**config.mk**
```make
export PLATFORM = ihp-sg13g2
export DESIGN_NAME = mux4_rr_sched
export DESIGN_NICKNAME = d
export VERILOG_FILES = /design/src/rtl/mux_sched_pkg.sv /design/src/rtl/rr_pick4.sv /design/src/rtl/mux4_rr_sched.sv
export SDC_FILE = /design/constraint.sdc
export NUM_CORES = 1
export LEC_CHECK = 0
export BUFFER_PORTS_ARGS = -buffer_cell sg13g2_buf_2
export CAP_MARGIN = 25
export CORE_AREA = 18 18 81 84
export CTS_BUF_LIST = sg13g2_buf_16
export DETAILED_ROUTE_END_ITERATION = 6
export DIE_AREA = 0 0 99 102
export HOLD_SLACK_MARGIN = 0.1
export SETUP_SLACK_MARGIN = 0.5
export SLEW_MARGIN = 20
export SYNTH_ARGS = -nofsm -noshare
export SYNTH_HDL_FRONTEND = slang
export SYNTH_SLANG_ARGS = --single-unit
```
**constraint.sdc**
```tcl
create_clock -name clk -period 1.5 [get_ports clk]
set_clock_uncertainty 0.15 [all_clocks]
set_input_delay 0.15 -clock clk [delete_from_list [all_inputs] [get_ports clk]]
set_output_delay 0.15 -clock clk [all_outputs]
set_load 0.02 [all_outputs]
```
**src/rtl/mux_sched_pkg.sv**
```systemverilog
// Shared types for the 4-lane round-robin mux scheduler.
package mux_sched_pkg;
  localparam int NREQ  = 4;
  localparam int IDX_W = 2;

  typedef logic [IDX_W-1:0] idx_t;

  typedef enum logic {
    IDLE  = 1'b0,
    GRANT = 1'b1
  } sched_state_t;

  function automatic logic [NREQ-1:0] onehot(input idx_t i);
    logic [NREQ-1:0] r;
    r    = '0;
    r[i] = 1'b1;
    return r;
  endfunction
endpackage

```
**src/rtl/rr_pick4.sv**
```systemverilog
// Rotating-priority picker: first asserted request scanning ptr, ptr+1, ... mod 4.
module rr_pick4
  import mux_sched_pkg::*;
(
  input  logic [NREQ-1:0] req,
  input  idx_t            ptr,
  output logic            any,
  output idx_t            idx
);

  always_comb begin
    any = |req;
    idx = ptr;
    // Walk from the lowest priority upward so the closest lane to ptr wins last.
    for (int k = NREQ - 1; k >= 0; k--) begin
      if (req[ptr + idx_t'(k)]) idx = ptr + idx_t'(k);
    end
  end

endmodule

```
**src/rtl/mux4_rr_sched.sv**
```systemverilog
// Round-robin owner of the shared 4:1 mux: grants one lane, drives the select,
// and registers the selected lane onto z behind a valid/ready output stage.
module mux4_rr_sched
  import mux_sched_pkg::*;
#(
  parameter int DW       = 1,
  parameter int MAX_HOLD = 8
) (
  input  logic               clk,
  input  logic               rst_n,
  input  logic [NREQ-1:0]    req,
  input  logic [NREQ*DW-1:0] c,
  input  logic               out_ready,
  output logic [NREQ-1:0]    gnt,
  output idx_t               s,
  output logic [DW-1:0]      z,
  output logic               out_valid
);

  localparam int            HW        = $clog2(MAX_HOLD) + 1;
  localparam logic [HW-1:0] HOLD_LAST = HW'(MAX_HOLD - 1);

  sched_state_t    state_q, state_d;
  logic [NREQ-1:0] gnt_q, gnt_d;
  idx_t            s_q, s_d;
  logic [DW-1:0]   z_q, z_d;
  logic            ov_q, ov_d;
  logic [HW-1:0]   hold_q, hold_d;
  idx_t            ptr_q, ptr_d;

  logic [DW-1:0]   lane [NREQ];
  idx_t            pick_ptr;
  idx_t            pick_idx;
  logic            pick_any;
  logic            beat, load, release_now;

  always_comb begin
    for (int i = 0; i < NREQ; i++) lane[i] = c[i*DW +: DW];
  end

  // While granted, the picker already looks from the lane after s so a release
  // can re-grant in the same cycle with the rotated priority.
  assign pick_ptr = (state_q == GRANT) ? s_q + idx_t'(1) : ptr_q;

  rr_pick4 u_pick (
    .req (req),
    .ptr (pick_ptr),
    .any (pick_any),
    .idx (pick_idx)
  );

  assign beat        = ov_q && out_ready;
  assign load        = !ov_q || out_ready;
  assign release_now = (beat && (hold_q == HOLD_LAST)) || (!req[s_q] && load);

  always_comb begin
    state_d = state_q;
    gnt_d   = gnt_q;
    s_d     = s_q;
    z_d     = z_q;
    ov_d    = ov_q;
    hold_d  = hold_q;
    ptr_d   = ptr_q;
    unique case (state_q)
      IDLE: begin
        if (pick_any) begin
          gnt_d   = onehot(pick_idx);
          s_d     = pick_idx;
          hold_d  = '0;
          state_d = GRANT;
        end
      end
      GRANT: begin
        if (release_now) begin
          ov_d   = 1'b0;
          ptr_d  = pick_ptr;
          hold_d = '0;
          // A sole requester still asserting is picked again at once.
          if (pick_any) begin
            gnt_d = onehot(pick_idx);
            s_d   = pick_idx;
          end else begin
            gnt_d   = '0;
            state_d = IDLE;
          end
        end else begin
          if (load) begin
            ov_d = req[s_q];
            z_d  = lane[s_q];
          end
          if (beat) hold_d = hold_q + 1'b1;
        end
      end
      default: state_d = IDLE;
    endcase
  end

  always_ff @(posedge clk or negedge rst_n) begin
    if (!rst_n) begin
      state_q <= IDLE;
      gnt_q   <= '0;
      s_q     <= '0;
      z_q     <= '0;
      ov_q    <= 1'b0;
      hold_q  <= '0;
      ptr_q   <= '0;
    end else begin
      state_q <= state_d;
      gnt_q   <= gnt_d;
      s_q     <= s_d;
      z_q     <= z_d;
      ov_q    <= ov_d;
      hold_q  <= hold_d;
      ptr_q   <= ptr_d;
    end
  end

  assign gnt       = gnt_q;
  assign s         = s_q;
  assign z         = z_q;
  assign out_valid = ov_q;

endmodule
```
==> results of run 1 <==
## registers in the layout (all words and copies together), names as in the netlist
name	cells
gnt	4
hold_q	4
ptr_q	2
s	2
out_valid	1
state_q	1
z	1
## layout by cell type, fill, tap and decap left out
cell type   n
a21o_1      2
a21oi_1     5
a21oi_2     3
a221oi_1    3
a22oi_1     2
and2_1      3
and3_1      1
buf_1       8
buf_16      5
buf_2      24
buf_8       1
dfrbpq_1   10
dfrbpq_2    5
inv_1      11
mux2_1      3
mux4_1      2
nand2_1    10
nand2_2     1
nand2b_1    6
nand3_1     4
nand3b_1    1
nand4_1     3
nor2_1      2
nor2_2      1
nor2b_1     5
nor2b_2     1
nor3_1      1
nor4_1      1
o21ai_1    14
or2_1       1
or2_2       1
or4_1       1
xnor2_1     1
## per-stage QoR
stage | std cells | hold WS (ps) | cell area (µm²) | worst slack, ps | util
3_3_place_gp | 123 | 125 | 1800 | 133 | 0.449
6_report | 142 | 122 | 2180 | 138 | 0.543
2_1_floorplan | 103 | 97.0 | 1660 | 175 | -
4_1_cts | 140 | 123 | 2150 | 184 | 0.536
5_1_grt | 142 | 136 | 2180 | 73.0 | 0.543
3_5_place_dp | 123 | 123 | 1800 | 96.1 | 0.449
## logic make-up (layout without fill, tap and decap cells)
family,Yosys count,count (layout),synth area share
buffers and inverters,10,49,0.0580
multiplexers,5,5,0.0788
XOR/XNOR,1,1,0.00875
flip-flops,15,15,0.443
AND/OR/NAND/NOR,43,43,0.233
AO/OA/AOI/OAI,29,29,0.178
## where the power goes
| group | total (µW) | internal [µW] | switching [µW] |
|---|---|---|---|
| Sequential | 874 | 767 | 107 |
| Clock | 642 | 490 | 152 |
| Combinational | 770 | 391 | 379 |
| Total | 2290 | 1650 | 638 |
## critical path, stage by stage, from the launching register on
cell and delay, ps:
dfrbpq_2 220, nand4_1 160, o21ai_1 270, a21oi_2 120, or4_1 210, o21ai_1 110
## layout make-up
class,instances,area [µm²]
fill,223,1830
timing repair buffer,33,299
clock buffer,5,227
multi-input combinational,78,849
clock inverter,3,16.3
inverter,8,43.5
sequential,15,744
## worst min path at each step
stage                            to  cells after the start
after CTS                 hold_q[0]                      1
after floorplan              gnt[0]                      0
after global placement    hold_q[3]                      1
after detailed placement  hold_q[3]                      1
after global routing      hold_q[0]                      1
final                     hold_q[0]                      1
## metal layers
layer	GRT usage	part of all wire	vias to the layer above
Metal1	-	-	458
Metal2	0.124	0.54	402
Metal3	0.0780	0.43	26
Metal4	0	0.033	0
Metal5	0	0	-
## repair_timing
| item | in CTS | in global routing |
|---|---|---|
| setup buffers | 9 | 2 |
| pin swaps | 10 | 2 |
| gates resized for setup | 12 | 4 |
| gates cloned | 0 | 0 |
| endpoints found under the setup margin | 15 | 15 |
| hold endpoints to repair | 0 | 0 |
==> results_tabular.tex, run 1 <==
\begin{tabular}{lr}
\hline
Metric & Value \\
\hline
\multicolumn{2}{l}{\textbf{Status}} \\
\quad Outcome & completed \\
\multicolumn{2}{l}{\textbf{STA}} \\
\quad Share of the cycle needed by the critical path after routing & 0.908 \\
\quad Final Hold Fails & 0 \\
\quad Tightest slew margin relative to the limit & 0.872 \\
\quad Worst Tran Pin Value & 321 ps \\
\quad Final setup viols & 0 \\
\quad Number of max-fanout violations in the final report & 0 \\
\quad Unrepaired setup endpoints after global routing & yes \\
\quad Fmax achieved & roughly 0.73 GHz \\
\quad Pins over their slew limit & 0 \\
\quad Setup TNS & 0 ps \\
\quad Time the final worst path needs with I/O delays and setup & 1360 ps \\
\multicolumn{2}{l}{\textbf{Global routing}} \\
\quad Pin count of the biggest net entering global routing & 9 \\
\quad Total routing resource utilization after global routing & 0.0493 \\
\quad Number of antenna violations at the first check in global routing & 0 \\
\quad First-pass GRT wire length & between 5000 and 6000 µm \\
\quad Vias in the first global route & 869 \\
\quad Overall overflow remaining after global route & 0 \\
\multicolumn{2}{l}{\textbf{Setup path}} \\
\quad Worst reg-to-reg setup slack & 140 ps \\
\quad Startpoint type of the worst setup path & register \\
\quad Element type at the critical path end & register \\
\quad R2R cell count & 5 \\
\quad WP data arrival & approximately 1200 ps \\
\quad Endpoint of the worst register-to-register path & gnt[3] \\
\quad CP Launch Point & hold\_q[0] \\
\quad Biggest fanout along the worst timing path & 8 \\
\quad Endpoint of the most critical setup path & gnt[3] \\
\quad Kind of critical path & register to register \\
\quad WP data required & around 1400 ps \\
\quad RR Startpoint & hold\_q[0] \\
\multicolumn{2}{l}{\textbf{Detailed routing}} \\
\quad Total Metal4 wirelength after detailed routing & 113 µm \\
\quad Remaining number of nets flagged by the antenna check after routing & 0 \\
\quad Total number of vias & 886 \\
\quad Number of DRC violations after detailed routing & 0 \\
\quad Avg WL per Cell & 23.8 µm \\
\quad Wire length the detailed router placed on Metal2 & roughly 1800 µm \\
\quad Total routed wirelength & 3380 µm \\
\quad Total iterations of the first detailed-routing run & 4 \\
\quad DRT iter0 DRCs & 51 \\
\quad Via-per-instance ratio & roughly 6.2 \\
\quad WL Metal3 & $\sim$1500 µm \\
\multicolumn{2}{l}{\textbf{Synth}} \\
\quad Synth cell count leaders & 15 x dfrbpq\_1, 14 x o21ai\_1, 11 x nand2\_1, 8 x inv\_1, 7 x a21oi\_1 \\
\quad Area share of the leading cell type in the synthesized netlist & 0.443 \\
\quad Sequential cell area fraction in the yosys report & 0.443 \\
\quad Count of mapped cells out of synthesis & 103 \\
\quad Synth Flop Type & dfrbpq\_1 \\
\quad Synthesized area divided by synthesized cell count & 16.1 µm² \\
\quad Distinct cell type count after synthesis & 27 \\
\quad Count of synthesis-stage warnings from yosys & 1 \\
\quad Top cells by area, synth & dfrbpq\_1 44\%, o21ai\_1 7.7\%, nand2\_1 4.8\%, mux4\_1 4.6\%, a21oi\_1 3.8\% \\
\quad Most frequently used cell type in the post-synthesis netlist & dfrbpq\_1 \\
\quad Post-synthesis cell type with the largest combined area & dfrbpq\_1 \\
\quad Post-synthesis cell area & 1660 µm² \\
\quad Number of storage elements in the synthesis netlist & 15 \\
\quad Syn nets & 114 \\
\multicolumn{2}{l}{\textbf{Placed design}} \\
\quad Last weighted congestion value of the routability-driven placer & 0.453 \\
\quad Half-perimeter wire length after placement & 2400 µm \\
\quad Count of input and output buffers & 18 \\
\multicolumn{2}{l}{\textbf{Die}} \\
\quad Core area & 4010 µm² \\
\quad Die outline area & 10,100 µm² \\
\quad Effective utilization at floorplan & 0.414 \\
\quad Die boundary width & 99 µm \\
\quad FP Rows & 17 \\
\quad I/O pin total & 19 \\
\quad Die boundary height & 102 µm \\
\quad Number of tap cells added at floorplan & 0 \\
\multicolumn{2}{l}{\textbf{Clock network}} \\
\quad Clock buffers created by TritonCTS & 5 \\
\quad Depth of the CTS H-tree & 2 \\
\quad Insertion delay to the later sink of the worst-skew pair & between 100 and 150 ps \\
\quad Clock tree root buffer cell & buf\_16 \\
\quad Number of buffers inserted by hold repair at cts & 0 \\
\quad Clock-pin slew of the registers on the worst-case setup and hold paths & roughly 20 ps \\
\quad Clock tree from TritonCTS & built \\
\quad Sink count of the clock tree & 15 \\
\quad Longest Clk Path Bufs & 2 \\
\multicolumn{2}{l}{\textbf{Power and ir drop}} \\
\quad Total power & 2290 µW \\
\quad Pwr per Cell Area & between 1000 and 1500 nW/µm² \\
\quad Leakage Power & around 0.13 µW \\
\quad Peak ir drop on the vdd network & roughly 0.0085 V \\
\multicolumn{2}{l}{\textbf{Job}} \\
\quad Number of max-cap violations & 0 \\
\multicolumn{2}{l}{\textbf{Finish}} \\
\quad Area added between synthesis and finish & 31.4\% \\
\quad Nets@finish & roughly 150 \\
\quad Count of inserted antenna diode cells & 0 \\
\quad Ratio of cells with drive above 1 in the final layout & 0.296 \\
\multicolumn{2}{l}{\textbf{Min path}} \\
\quad Path type of the worst min-delay path & input pin to async pin \\
\hline
\end{tabular}
Note: power is estimated with default switching activity, not from simulation.
==> inputs of run 2 (changes only) <==
Settings changed: CORE_AREA 18 18 81 84 to default, CORE_UTILIZATION from default to 40, DIE_AREA 0 0 99 102 to default, SLEW_MARGIN 20 to default.
==> results_tabular.tex, run 2 (same netlist as run 1, synthesis figures left out) <==
\begin{tabular}{lr}
\hline
Metric & Value \\
\hline
\multicolumn{2}{l}{\textbf{Status}} \\
\quad Outcome & completed \\
\multicolumn{2}{l}{\textbf{STA}} \\
\quad Unrepaired setup endpoints after global routing & yes \\
\quad Time the final worst path needs with I/O delays and setup & 1320 ps (-45.6 ps) \\
\quad Tightest slew margin relative to the limit & 0.890 (+0.0177) \\
\quad Pins over their slew limit & 0 (unchanged) \\
\quad Worst Tran Pin Value & 277 ps (-44.3 ps) \\
\quad Setup TNS & 0 ps (unchanged) \\
\quad Fmax achieved & 0.759 GHz (+3.5\%) \\
\quad Number of max-fanout violations in the final report & 0 (unchanged) \\
\quad Share of the cycle needed by the critical path after routing & 0.878 (-0.0304) \\
\quad Final Hold Fails & 0 (unchanged) \\
\quad Final setup viols & 0 (unchanged) \\
\multicolumn{2}{l}{\textbf{Detailed routing}} \\
\quad Number of DRC violations after detailed routing & 0 (unchanged) \\
\quad Total Metal4 wirelength after detailed routing & 124 µm (+9.7\%) \\
\quad WL Metal3 & 1340 µm (-7.9\%) \\
\quad Total number of vias & 887 (+0.11\%) \\
\quad DRT iter0 DRCs & 80 (+57\%) \\
\quad Total routed wirelength & 3300 µm (-2.3\%) \\
\quad Remaining number of nets flagged by the antenna check after routing & 0 (unchanged) \\
\quad Avg WL per Cell & 22.6 µm (-5.0\%) \\
\quad Wire length the detailed router placed on Metal2 & 1840 µm (+1.4\%) \\
\quad Total iterations of the first detailed-routing run & 4 (unchanged) \\
\quad Via-per-instance ratio & 6.08 (-2.6\%) \\
\multicolumn{2}{l}{\textbf{Finish}} \\
\quad Area added between synthesis and finish & 31.2\% \\
\quad Count of fill cells added during filler insertion & 209 (-6.3\%) \\
\quad Leading cell type in the layout, fill and taps excluded & buf\_2 \\
\quad Count of inserted antenna diode cells & 0 (unchanged) \\
\quad Ratio of cells with drive above 1 in the final layout & 0.226 (-0.0697) \\
\quad Leading cell types in the layout, fill and taps excluded & 19 x buf\_2, 18 x buf\_1, 14 x o21ai\_1 \\
\quad Area occupied by multi-input gates & 846 µm² (-0.43\%) \\
\quad Nets@finish & 156 (+2.6\%) \\
\quad Storage element area & 740 µm² (-0.49\%) \\
\multicolumn{2}{l}{\textbf{Job}} \\
\quad Number of max-cap violations & 0 (unchanged) \\
\multicolumn{2}{l}{\textbf{Global routing}} \\
\quad Number of antenna violations at the first check in global routing & 0 (unchanged) \\
\quad Pin count of the biggest net entering global routing & 9 (unchanged) \\
\quad First-pass GRT wire length & 5330 µm (-0.13\%) \\
\quad Overall overflow remaining after global route & 0 (unchanged) \\
\quad Vias in the first global route & 882 (+1.5\%) \\
\quad Total routing resource utilization after global routing & 0.0508 (+0.00148) \\
\multicolumn{2}{l}{\textbf{Clock network}} \\
\quad Clock buffers created by TritonCTS & 5 (unchanged) \\
\quad Insertion delay to the later sink of the worst-skew pair & 130 ps (about the same) \\
\quad Sink count of the clock tree & 15 (unchanged) \\
\quad Clock tree root buffer cell & buf\_16 \\
\quad Clock-pin slew of the registers on the worst-case setup and hold paths & 20 ps (about the same) \\
\quad Clock tree from TritonCTS & built \\
\quad Depth of the CTS H-tree & 2 (unchanged) \\
\quad Longest Clk Path Bufs & 2 (unchanged) \\
\multicolumn{2}{l}{\textbf{Setup path}} \\
\quad WP data arrival & 1160 ps (-50 ps) \\
\quad Startpoint type of the worst setup path & register \\
\quad Kind of critical path & register to register \\
\quad Element type at the critical path end & register \\
\quad Worst reg-to-reg setup slack & 180 ps (+50 ps) \\
\quad WP data required & 1350 ps (about the same) \\
\quad Biggest fanout along the worst timing path & 6 (-2) \\
\multicolumn{2}{l}{\textbf{Die}} \\
\quad Die boundary width & 99.4 µm (+0.39\%) \\
\quad FP Rows & 16 (-1) \\
\quad I/O pin total & 19 (unchanged) \\
\quad Core area & 3860 µm² (-3.7\%) \\
\quad Number of tap cells added at floorplan & 0 (unchanged) \\
\quad Effective utilization at floorplan & 0.430 (+0.0159) \\
\quad Die boundary height & 99.4 µm (-2.6\%) \\
\quad Die outline area & 9880 µm² (-2.2\%) \\
\multicolumn{2}{l}{\textbf{Placed design}} \\
\quad Last weighted congestion value of the routability-driven placer & 0.451 (-0.42\%) \\
\quad Count of input and output buffers & 18 (unchanged) \\
\quad Half-perimeter wire length after placement & 2380 µm (-1.1\%) \\
\multicolumn{2}{l}{\textbf{Min path}} \\
\quad Path type of the worst min-delay path & input pin to async pin \\
\multicolumn{2}{l}{\textbf{Power and ir drop}} \\
\quad Peak ir drop on the vdd network & 0.00816 V (-4.5\%) \\
\quad Total power & 2270 µW (-0.69\%) \\
\quad Pwr per Cell Area & 1040 nW/µm² (-0.52\%) \\
\quad Leakage Power & 0.121 µW (-7.2\%) \\
\hline
\end{tabular}
[run 2: worst paths after layout]
path                        endpoint  depth (start not counted)  startpoint
setup / recovery              gnt[1]                          5        s[0]
hold / removal             hold_q[3]                          1       rst_n
setup reg to reg              gnt[1]                          5        s[0]
hold reg to reg            hold_q[3]                          1   hold_q[3]
max in group asynchronous  hold_q[1]                          2       rst_n
min in group clk           hold_q[3]                          1   hold_q[3]
[run 2: layer usage]
metal | part of all wire | vias up | global-route usage
Metal1 | - | 465 | -
Metal2 | 0.56 | 395 | 0.141
Metal3 | 0.41 | 27 | 0.0694
Metal4 | 0.038 | 0 | 0.00203
Metal5 | 0 | - | 0
[run 2: stage by stage]
stage                     hold slack, ps  worst slack (ps)  instance area, µm²  std cells   util
after floorplan                     97.0               175                1660        103      -
after global placement               123               135                1820        126  0.472
after detailed placement             122               107                1820        126  0.472
after CTS                            111               208                2120        141  0.550
after global routing                 118              91.6                2180        146  0.563
final                                118               183                2180        146  0.563
[run 2: what timing repair did]
action / 4_1_cts / 5_1_grt
resized for setup: 3 / 4
pin swaps: 2 / 2
hold buffers: 0 / 0
setup buffers: 7 / 5
endpoints found under the setup margin: 15 / 15
[run 2: power by group]
group | switching [µW] | total, µW | internal (µW)
registers | 90.5 | 850 | 760
clock network | 155 | 645 | 490
logic | 405 | 775 | 370
total | 651 | 2270 | 1620
[run 2: worst max-delay path, stage by stage (launching register included)]
cell and delay, ps:
dfrbpq_2 220, mux4_1 270, o21ai_1 130, a21oi_2 120, or4_1 200, o21ai_1 90
[run 2: cell type report]
type / instances / share of cell area
clock buffer: 5 / 0.104
clock inverter: 3 / 0.00751
inverter: 8 / 0.0200
multi-input combinational: 78 / 0.389
sequential: 15 / 0.340
timing repair buffer: 37 / 0.139
==> inputs of run 3 (changes only) <==
Settings changed: SETUP_SLACK_MARGIN 0.5 to 0.1.
==> results_tabular.tex, run 3 (same netlist as run 1, synthesis figures left out) <==
\begin{tabular}{lr}
\hline
Metric & Value \\
\hline
\multicolumn{2}{l}{\textbf{Clock network}} \\
\quad Clock tree from TritonCTS & built \\
\quad Sink count of the clock tree & 15 (unchanged) \\
\quad Number of buffers inserted by hold repair at cts & 0 (unchanged) \\
\quad Clock buffers created by TritonCTS & 5 (unchanged) \\
\quad Longest Clk Path Bufs & 2 (unchanged) \\
\quad Clock-pin slew of the registers on the worst-case setup and hold paths & 20 ps (about the same) \\
\quad Clock tree root buffer cell & buf\_16 \\
\quad Depth of the CTS H-tree & 2 (unchanged) \\
\quad Insertion delay to the later sink of the worst-skew pair & 130 ps (about the same) \\
\multicolumn{2}{l}{\textbf{Setup path}} \\
\quad Element type at the critical path end & register \\
\quad Kind of critical path & register to register \\
\quad Startpoint type of the worst setup path & register \\
\quad Worst reg-to-reg setup slack & 160 ps (-20 ps) \\
\quad Endpoint of the worst register-to-register path & gnt[1] \\
\quad RR Startpoint & s[0] \\
\quad WP data arrival & 1180 ps (+20 ps) \\
\quad WP data required & 1340 ps (about the same) \\
\quad Biggest fanout along the worst timing path & 6 (unchanged) \\
\quad R2R cell count & 6 (+1) \\
\multicolumn{2}{l}{\textbf{Finish}} \\
\quad Leading cell types in the layout, fill and taps excluded & 21 x buf\_2, 14 x o21ai\_1, 13 x dfrbpq\_1 \\
\quad Ratio of cells with drive above 1 in the final layout & 0.229 (+0.00254) \\
\quad Nets@finish & 152 (-2.6\%) \\
\quad Area added between synthesis and finish & 28.3\% \\
\quad Count of inserted antenna diode cells & 0 (unchanged) \\
\quad Post-layout instance area & 2130 µm² (-2.2\%) \\
\quad Leading cell type in the layout, fill and taps excluded & buf\_2 \\
\multicolumn{2}{l}{\textbf{STA}} \\
\quad Share of the cycle needed by the critical path after routing & 0.891 (+0.0131) \\
\quad Worst Tran Pin Value & 314 ps (+37.5 ps) \\
\quad Unrepaired setup endpoints after global routing & no \\
\quad Final Hold Fails & 0 (unchanged) \\
\quad Fmax achieved & 0.748 GHz (-1.5\%) \\
\quad Tightest slew margin relative to the limit & 0.875 (-0.0150) \\
\quad Setup TNS & 0 ps (unchanged) \\
\quad Number of max-fanout violations in the final report & 0 (unchanged) \\
\quad Time the final worst path needs with I/O delays and setup & 1340 ps (+19.6 ps) \\
\quad Final setup viols & 0 (unchanged) \\
\quad Pins over their slew limit & 0 (unchanged) \\
\multicolumn{2}{l}{\textbf{Global routing}} \\
\quad Total routing resource utilization after global routing & 0.0504 (-0.000438) \\
\quad Number of antenna violations at the first check in global routing & 0 (unchanged) \\
\quad Routing usage on Metal3 & 0.0763 (+0.00687) \\
\quad Global-route layer with the greatest usage & Metal2 \\
\quad Vias in the first global route & 828 (-6.1\%) \\
\quad GR Util Metal2 & 0.132 (-0.00915) \\
\quad First-pass GRT wire length & 5200 µm (-2.4\%) \\
\quad Pin count of the biggest net entering global routing & 8 (-1) \\
\quad Routing usage on Metal4 & 0 (-0.00203) \\
\quad Overall overflow remaining after global route & 0 (unchanged) \\
\multicolumn{2}{l}{\textbf{Die}} \\
\quad FP Rows & 16 (unchanged) \\
\quad Die boundary width & 99.4 µm (unchanged) \\
\quad I/O pin total & 19 (unchanged) \\
\quad Effective utilization at floorplan & 0.430 (unchanged) \\
\quad Die boundary height & 99.4 µm (unchanged) \\
\quad Die outline area & 9880 µm² (unchanged) \\
\quad Core area & 3860 µm² (unchanged) \\
\quad Number of tap cells added at floorplan & 0 (unchanged) \\
\multicolumn{2}{l}{\textbf{Detailed routing}} \\
\quad Total routed wirelength & 3400 µm (+3.1\%) \\
\quad Avg WL per Cell & 24.3 µm (+7.5\%) \\
\quad Number of DRC violations after detailed routing & 0 (unchanged) \\
\quad Remaining number of nets flagged by the antenna check after routing & 0 (unchanged) \\
\quad Total number of vias & 883 (-0.45\%) \\
\quad DRT iter0 DRCs & 75 (-6.3\%) \\
\quad Via-per-instance ratio & 6.31 (+3.8\%) \\
\quad Total iterations of the first detailed-routing run & 4 (unchanged) \\
\multicolumn{2}{l}{\textbf{Power and ir drop}} \\
\quad Peak ir drop on the vdd network & 0.00395 V (-52\%) \\
\quad Pwr per Cell Area & 1040 nW/µm² (about the same) \\
\quad Leakage Power & 0.121 µW (about the same) \\
\multicolumn{2}{l}{\textbf{Status}} \\
\quad Outcome & completed \\
\multicolumn{2}{l}{\textbf{Placed design}} \\
\quad Post-DP Area & 1840 µm² (+1.2\%) \\
\quad Count of input and output buffers & 18 (unchanged) \\
\quad Half-perimeter wire length after placement & 2550 µm (+7.3\%) \\
\quad Last weighted congestion value of the routability-driven placer & 0.456 (+1.0\%) \\
\multicolumn{2}{l}{\textbf{Job}} \\
\quad Number of max-cap violations & 0 (unchanged) \\
\multicolumn{2}{l}{\textbf{Min path}} \\
\quad Path type of the worst min-delay path & input pin to async pin \\
\hline
\end{tabular}
run 3: cell types whose count changed in the layout (fill, tap and decap cells not counted):
| cell | delta |
|---|---|
| buf_1 | -6 |
| buf_2 | +2 |
| inv_1 | -2 |
| a21oi_1 | +1 |
| a21oi_2 | -1 |
| dfrbpq_1 | +1 |
| dfrbpq_2 | -1 |
| nand2_1 | +1 |
| nand2_2 | -1 |
run 3: how the worst max path moves through the flow:
stage | from | endpoint | slack (ps) | cells after the start
2_1_floorplan | s[0] | gnt[1] | 130 | 6
6_report | s[0] | gnt[1] | 160 | 6
3_5_place_dp | hold_q[1] | gnt[1] | 110 | 5
5_1_grt | s[0] | gnt[1] | 100 | 6
3_3_place_gp | s[1] | s[0] | 210 | 5
4_1_cts | hold_q[1] | gnt[1] | 120 | 5
run 3: repair_timing:
action                                  in CTS  in global routing
gates resized for setup                      0                  5
endpoints found under the hold margin        0                  0
endpoints found under the setup margin       0                  8
setup buffers                                0                  5
run 3: per-layer routing:
metal,wire length [µm],up-vias,share of wire
Metal1,-,455,-
Metal2,1870,399,0.55
Metal3,1450,29,0.43
Metal4,78,0,0.023
Metal5,0,-,0
run 3: final cells by class:
class	count	area [µm²]
sequential	15	738
timing repair buffer	33	278
multi-input combinational	78	836
clock inverter	1	5.44
inverter	8	43.5
fill	224	1730
clock buffer	5	227
run 3: through the flow:
step | utilization | cells | hold slack [ps] | power, µW | worst slack (ps)
CTS | 0.538 | 135 | 119 | 2170 | 116
detailed placement | 0.477 | 129 | 127 | 1530 | 112
finish | 0.551 | 140 | 119 | 2220 | 164
global placement | 0.477 | 129 | 123 | 1510 | 207
floorplan | - | 103 | 97.0 | 1360 | 134
global route | 0.551 | 140 | 125 | 2340 | 101
run 3: critical path: stages (launching register included):
cell      delay (ps)
dfrbpq_2         210
mux4_1           250
o21ai_1           50
buf_2            110
a21oi_2           80
or4_1            240
o21ai_1          110
run 3: power breakdown:
part | internal [µW] | switching [µW]
logic | 344 | 398
registers | 759 | 82.5
clock network | 486 | 150
total | 1590 | 630
